`config.mk`:
```
export PLATFORM = asap7
export DESIGN_NAME = am_demod
export DESIGN_NICKNAME = d
export VERILOG_FILES = /design/src/rtl/am_demod_pkg.sv /design/src/rtl/boxcar_avg.sv /design/src/rtl/am_demod.sv
export SDC_FILE = /design/constraint.sdc
export NUM_CORES = 1
export LEC_CHECK = 0
export BUFFER_PORTS_ARGS = -buffer_cell BUFx3_ASAP7_75t_R
export CAP_MARGIN = 20
export CORE_MARGIN = 1
export CORE_UTILIZATION = 50
export CORNER = TC
export CTS_BUF_LIST = BUFx8_ASAP7_75t_R
export DETAILED_ROUTE_END_ITERATION = 7
export PLACE_DENSITY = 0.68
export SLEW_MARGIN = 20
export SYNTH_ARGS = -nofsm -noshare
export SYNTH_HDL_FRONTEND = slang
export SYNTH_SLANG_ARGS = --single-unit
```
`constraint.sdc`:
```
# times in ps, capacitances in fF
create_clock -name clk -period 945 [get_ports clk]
set_input_delay 189 -clock clk [delete_from_list [all_inputs] [get_ports clk]]
set_output_delay 189 -clock clk [all_outputs]
set_load 10 [all_outputs]
```
`src/rtl/am_demod_pkg.sv`:
```
// Shared types and sizing helpers for the AM envelope demodulator.
package am_demod_pkg;

  localparam int SAMPLE_W = 16;

  typedef enum logic {
    FILL = 1'b0,
    RUN  = 1'b1
  } state_t;

  // Wide enough that N * 32767 never wraps.
  function automatic int sum_width(input int avg_log2);
    return SAMPLE_W + avg_log2;
  endfunction

endpackage

```
`src/rtl/boxcar_avg.sv`:
```
// Moving-average of the last 2^AVG_LOG2 samples using a circular buffer and running sum.
module boxcar_avg
  import am_demod_pkg::*;
#(
  parameter int AVG_LOG2 = 5,
  parameter int SUM_W    = sum_width(AVG_LOG2)
) (
  input  logic                clk,
  input  logic                rst,
  input  logic                wr,
  input  logic                sub_en,
  input  logic [SAMPLE_W-1:0] sample,
  output logic [SAMPLE_W-1:0] avg
);

  localparam int N = 1 << AVG_LOG2;

  logic [SAMPLE_W-1:0] mem [N];
  logic [AVG_LOG2-1:0] wptr;
  logic [SUM_W-1:0]    sum;
  logic [SAMPLE_W-1:0] old;

  // While filling, whatever sits in the buffer is not part of the window.
  assign old = sub_en ? mem[wptr] : '0;
  assign avg = sum[SUM_W-1 -: SAMPLE_W];

  always_ff @(posedge clk or posedge rst) begin
    if (rst) begin
      sum  <= '0;
      wptr <= '0;
    end else if (wr) begin
      sum  <= sum + SUM_W'(sample) - SUM_W'(old);
      wptr <= wptr + 1'b1;
    end
  end

  always_ff @(posedge clk) begin
    if (wr) mem[wptr] <= sample;
  end

endmodule

```
`src/rtl/am_demod.sv`:
```
// AM envelope detector: register, full-wave rectify, boxcar average, decimate.
module am_demod
  import am_demod_pkg::*;
#(
  parameter int AVG_LOG2 = 5,
  parameter int DEC      = 32
) (
  input  logic                       clk,
  input  logic                       rst_n,
  input  logic signed [SAMPLE_W-1:0] am_in,
  input  logic                       in_valid,
  output logic        [SAMPLE_W-1:0] env_out,
  output logic                       out_valid,
  output logic                       filling
);

  localparam int N      = 1 << AVG_LOG2;
  localparam int DCW    = (DEC > 1) ? $clog2(DEC) : 1;
  localparam int STAGES = 1;

  function automatic logic [SAMPLE_W-1:0] rectify(input logic signed [SAMPLE_W-1:0] x);
    if (x == {1'b1, {(SAMPLE_W-1){1'b0}}}) return {1'b0, {(SAMPLE_W-1){1'b1}}};
    else if (x < 0)                        return SAMPLE_W'(-x);
    else                                   return SAMPLE_W'(x);
  endfunction

  logic [STAGES:0]             vld_pipe;
  logic signed [SAMPLE_W-1:0]  s1_data;
  logic [SAMPLE_W-1:0]         s2_mag;
  logic [SAMPLE_W-1:0]         avg;
  state_t                      state;
  logic [AVG_LOG2-1:0]         fill_cnt;
  logic [DCW-1:0]              dec_cnt;
  logic                        fire;
  logic                        wr;

  assign wr      = vld_pipe[1];
  assign filling = (state == FILL);

  always_ff @(posedge clk or posedge rst_n) begin
    if (rst_n) begin
      vld_pipe <= '0;
      s1_data  <= '0;
      s2_mag   <= '0;
    end else begin
      vld_pipe <= {vld_pipe[STAGES-1:0], in_valid};
      s1_data  <= am_in;
      s2_mag   <= rectify(s1_data);
    end
  end

  boxcar_avg #(.AVG_LOG2(AVG_LOG2)) u_boxcar (
    .clk    (clk),
    .rst    (rst_n),
    .wr     (wr),
    .sub_en (state == RUN),
    .sample (s2_mag),
    .avg    (avg)
  );

  // fire marks the edge the sum absorbed the DEC-th sample; the average is
  // captured one edge later, once that sum is visible.
  always_ff @(posedge clk or posedge rst_n) begin
    if (rst_n) begin
      state     <= FILL;
      fill_cnt  <= '0;
      dec_cnt   <= '0;
      fire      <= 1'b0;
      out_valid <= 1'b0;
      env_out   <= '0;
    end else begin
      out_valid <= fire;
      if (fire) env_out <= avg;
      fire <= 1'b0;
      if (wr) begin
        case (state)
          FILL: begin
            if (fill_cnt == AVG_LOG2'(N - 1)) begin
              state    <= RUN;
              fill_cnt <= '0;
            end else begin
              fill_cnt <= fill_cnt + 1'b1;
            end
          end
          RUN: begin
            if (dec_cnt == DCW'(DEC - 1)) begin
              dec_cnt <= '0;
              fire    <= 1'b1;
            end else begin
              dec_cnt <= dec_cnt + 1'b1;
            end
          end
          default: state <= FILL;
        endcase
      end
    end
  end

endmodule

```
; ---- After elaboration in Yosys (flattened, before gate mapping)
; Memory sizes are Yosys's and may differ from the RTL's.
; Cells that the tools add are included.
[word_totals]
regBits = 89
ramBits = 512
input_bits = 19
out_inout_bits = 18
wordCells = 37
mem_count = 1
[mem_list]
columns = memory, words, word_bits, read_ports, rd_ports_with_merged_regs, wr, line_no
row1 = u_boxcar.mem, 32, 16, 1, 0, 1, boxcar_avg.sv:18  ; logic [SAMPLE_W-1:0] mem [N];
[op_classes]
addsub = 6
order_cmp = 1
eq_ne = 3
n_mux = 12
bitwise = 1
n_reduce_logical = 2
[op_table]
columns = op, n
row1 = 16-bit two-way mux, 3
row2 = 21-bit by 16-bit adder with 21-bit output, 1
row3 = 21-bit by 16-bit subtractor with 21-bit output, 1
row4 = "16-bit == test, second input constant", 1
row5 = "16-bit by 1-bit less-than comparator with 1-bit output, second input constant", 1
row6 = 16-bit negation, 1
row7 = "5-bit by 1-bit adder with 5-bit output, second input constant", 3
row8 = "5-bit == test, second input constant", 2
row9 = 5-bit two-way mux, 2
row10 = 1-bit two-way mux, 7
row11 = 2-bit AND reduction, 2
row12 = 1-bit NOT, 1

; ---- Longest topological paths before layout
[logic_depth]
depth_word = 4
depth_mapped = 22
ltp_nobuf = 17

; ---- By module
; A second synthesis with hierarchy kept.
[hier_totals]
cells_unflattened = 3324
hier_area_um2 = 424.453
[by_module_without_submodules]
columns = mod, instances, cells_per_inst, area_per_inst_um2, seq_area_each_um2
row1 = boxcar_avg, 1, 3090, 385.816, 159.155
row2 = am_demod, 1, 234, 38.637, 23.503

; ---- Worst setup path after synthesis
; Ideal clock, no wire load.
[synth_path]
path_type = register to register
startpoint = register u_boxcar.wptr[1]
endpoint = register u_boxcar.sum[18]
setup_time_ps = 27.1
arrival_ps = 727.9
t_required_ps = 917.9
path_slack_ps = 190.0
path_stages_with_launch = 22
path_buffers = 5
synth_period_minus_slack_ps = 755.0
path_cell_list = DFFASRHQNx1 > BUFx6f > BUFx2 > BUFx2 > BUFx2 > BUFx2 > NAND2x1 > OA211x2 > OA21x2 > OR4x1 > OAI21x1 > FAx1 > FAx1 > MAJx2 > AO221x1 > OA211x2 > AOI211x1 > OA21x2 > AO21x1 > OA21x2 > OA211x2 > NOR3x1
[synth_between]
elab_chain_len = 3
[synth_rtl]
columns = element, line_no
row1 = "start, declared", boxcar_avg.sv:19  ; logic [AVG_LOG2-1:0] wptr;
row2 = "start signal, assigned", boxcar_avg.sv:33  ; wptr <= wptr + 1'b1;
row3 = memory 32 x 16 bit, -
row4 = 16-bit two-way mux, boxcar_avg.sv:24  ; assign old = sub_en ? mem[wptr] : '0;
row5 = 21-bit by 16-bit subtractor with 21-bit output, boxcar_avg.sv:32  ; sum <= sum + SUM_W'(sample) - SUM_W'(old);
row6 = "end signal, assigned", boxcar_avg.sv:32
row7 = "end, declared", boxcar_avg.sv:20  ; logic [SUM_W-1:0] sum;
; No other way between the ends.
; A chain may end at the register's enable or synchronous reset.

; ---- Worst setup path in the final report
[layout_path]
startpoint = register u_boxcar.wptr[0]
endpoint = register u_boxcar.sum[18]
; Same word-level chain as after synthesis.

==> results.cfg <==
[cells_and_area]
syn_to_final_growth_pct = 4.445
nets = 3170
drive_gt1_share_pct = 38.34
antenna_cells = 0
final_util_pct = 52.63
final_area_um2 = 425.4
finalNonFillerCells = 3450
final_cell_mix = OA21x2 (623), NAND2x1 (589), DFFHQNx1 (480), INVx1 (347), OA211x2 (248)
final_common_cell = OA21x2

[global_routing]
grt_util_all_layers_pct = 11.66
overflow = 0
grt_start_max_net_pins = 125
grt_first_pass_wirelength_mm = 13.73
grt_pass1_vias = 24263

[flow_run]
maxCapViolCount = 0

[cts]
cts_tree = built
cts_setup_buffers = 0
cts_sinks = 568
cts_made_buffers = 70
clkLatencyLatePin_ps = 92
cts.hold.buffers_added = 0
htree_levels = 3
clockBufferDepth = 3
clkTransAtPathRegs_ps = 15
cts.root.buffer_cell = BUFx8
cts_resized = 0

[timing]
max_freq_mhz = 1226
tightest_slew_ps = 234.0
setup_viol = 0
finalCritPeriodShare_pct = 86.29
hold_slack_ps = 44.74
slew_viol_final = 0
finClkSkew_ps = 7.902
relSlewSlack_pct = 26.87
hold_viol = 0
fin_crit_ps = 815.5
setup_tns_ps = 0
rsz0062_at_grt = no
setup_slack_ps = 129.5

[route]
vias = 27853
ant_nets = 0
post-route-drc-count = 0
viasPerCell = 8.073
wirelength_mm = 9.146
wl_per_cell_um = 2.651
drtIter0Drc = 714
drt_first_pass_iters = 4

[setup_path]
critical-path-top-delay-family = compound AO/OA/AOI/OAI gates
slowest_delay_ps = 115
arrival_ps = 885
worst-path-buf-inv = 1
cp_cell_sequence = BUFx6f -> OA211x2 -> OA21x2 -> OR4x1 -> OAI21x1 -> FAx1 -> FAx1 -> MAJx2 -> AO221x1 -> OA211x2 -> AOI211x1 -> OA21x2 -> AO21x1 -> OA21x2 -> OA211x2 -> NOR3x1
cp_max_fo = 124
cpMaxStageDelayCell = FAx1
endpoint_kind = flip-flop
cp-start-kind = flip-flop
required_ps = 1015
critical_path_class = flip-flop to flip-flop

[place]
place_ws_ps = 165.9
gp_congestion = 0.5896
hpwlAfterDp_mm = 5.691
place_area_um2 = 408.3
portBuffers = 36
placed_cells = 3327

[synthesis]
yosysSeqAreaShare_pct = 42.55
syn_area_um2 = 407.3
yosys.area.top_type = DFFHQNx1
netlist_top_cells_area = DFFHQNx1 (34%), OA21x2 (16%), NAND2x1 (13%), DFFASRHQNx1 (8.2%), OA211x2 (7.1%)
synth.top_cell.area_share_pct = 34.36
synth.distinct_cells = 43
synth_seq_cells = 568
syn_inst = 3148
syn_area_per_cell_um2 = 0.1294
ys_warn_count = 1

[floorplanning]
design.core.area_um2 = 808.3
die_w_um = 30.54
die_h_um = 30.54
die-area_um2 = 932.8
io_pins = 37
fp-row-count = 105
initial_core_util_pct = 50.39

[outcome]
outcome = complete, no violations

[pwr]
power_mw = 4.048
max-vdd-ir-drop_uv = 3374
power_density_nw_per_um2 = 9514
leakage_nw = 361.3

[worst_hold_path]
min_path_type = flip-flop to flip-flop
cells in the mapped netlist (all sizes together):
library cell / number
OA21: 623
NAND2: 589
DFFHQN: 480
INV: 324
BUF: 273
OA211: 248
OR3: 148
DFFASRHQN: 88
AO21: 83
OAI21: 38
AND2: 36
OR2: 34
OR4: 32
XNOR2: 27
XOR2: 24
AND3: 23
NOR2: 20
MAJ: 16
FA: 15
AOI21: 7
AND4: 5
AOI211: 5
AO22: 2
NOR3: 2
AO221: 1
AO32: 1
AOI22: 1
OA31: 1
OR5: 1
TIEHI: 1
kinds of logic after synthesis:
group	after synthesis	synth area share, %
AOI/OAI and AO/OA	1010	26.25
and+or+nand+nor	890	19.41
buffers and inverters	597	8.490
DFF	568	42.55
xor gates and xnor gates	51	2.019
adders and majority gates	31	1.267
other	1	0.01074
worst register-to-register path, stage by stage, from the launching register on:
cell         delay [ps]
DFFASRHQNx1          71
BUFx6f               42
OA211x2             153
OA21x2               26
OR4x1                50
OAI21x1              25
FAx1                116
FAx1                 60
MAJx2                36
AO221x1              30
OA211x2              30
AOI211x1             16
OA21x2               31
AO21x1               26
OA21x2               30
OA211x2              38
NOR3x1               14
power by group:
group,switching (mW),internal (mW)
clock network,0.258,0.321
logic,0.949,1.06
registers,0.198,1.26
state kept, by name, indices dropped and copies added (netlist names):
signal and count:
fill_cnt 5, dec_cnt 5, u_boxcar.sum 21, vld_pipe 2
env_out 16, fire 1, u_boxcar.wptr 5, u_boxcar.mem 480
state 1, s2_mag 15, out_valid 1, s1_data 16
per-layer routing:
layer	vias to the layer above	global-route usage, %	wire length, µm
M7	-	0	0
M6	0	0	0
M5	0	1.696	122
M4	139	2.297	966
M3	1688	23.73	4484
M2	15737	28.94	3572
M1	10289	-	-
worst paths after layout:
check                                      start          endpoint  slack, ps  cells after the start
max in group asynchronous                  rst_n  u_boxcar.wptr[0]        689                      3
min in group asynchronous                  rst_n         s2_mag[5]        116                      2
worst min register to register       vld_pipe[0]       vld_pipe[1]         45                      1
worst max register to register  u_boxcar.wptr[0]  u_boxcar.sum[18]        130                     16
worst max-delay path            u_boxcar.wptr[0]  u_boxcar.sum[18]        130                     16
worst min-delay path                 vld_pipe[0]       vld_pipe[1]         45                      1
cell type report:
type	instances	area, µm²
clock buffers	88	15.40
well taps	263	7.669
multi-input cells	1982	199.4
flip-flops and latches	568	173.3
tie cells	88	3.849
inverters	324	14.32
clock inverters	35	1.706
repair buffers	102	9.798
fillers	4021	382.9
Note: power is estimated with default switching activity, not from simulation.
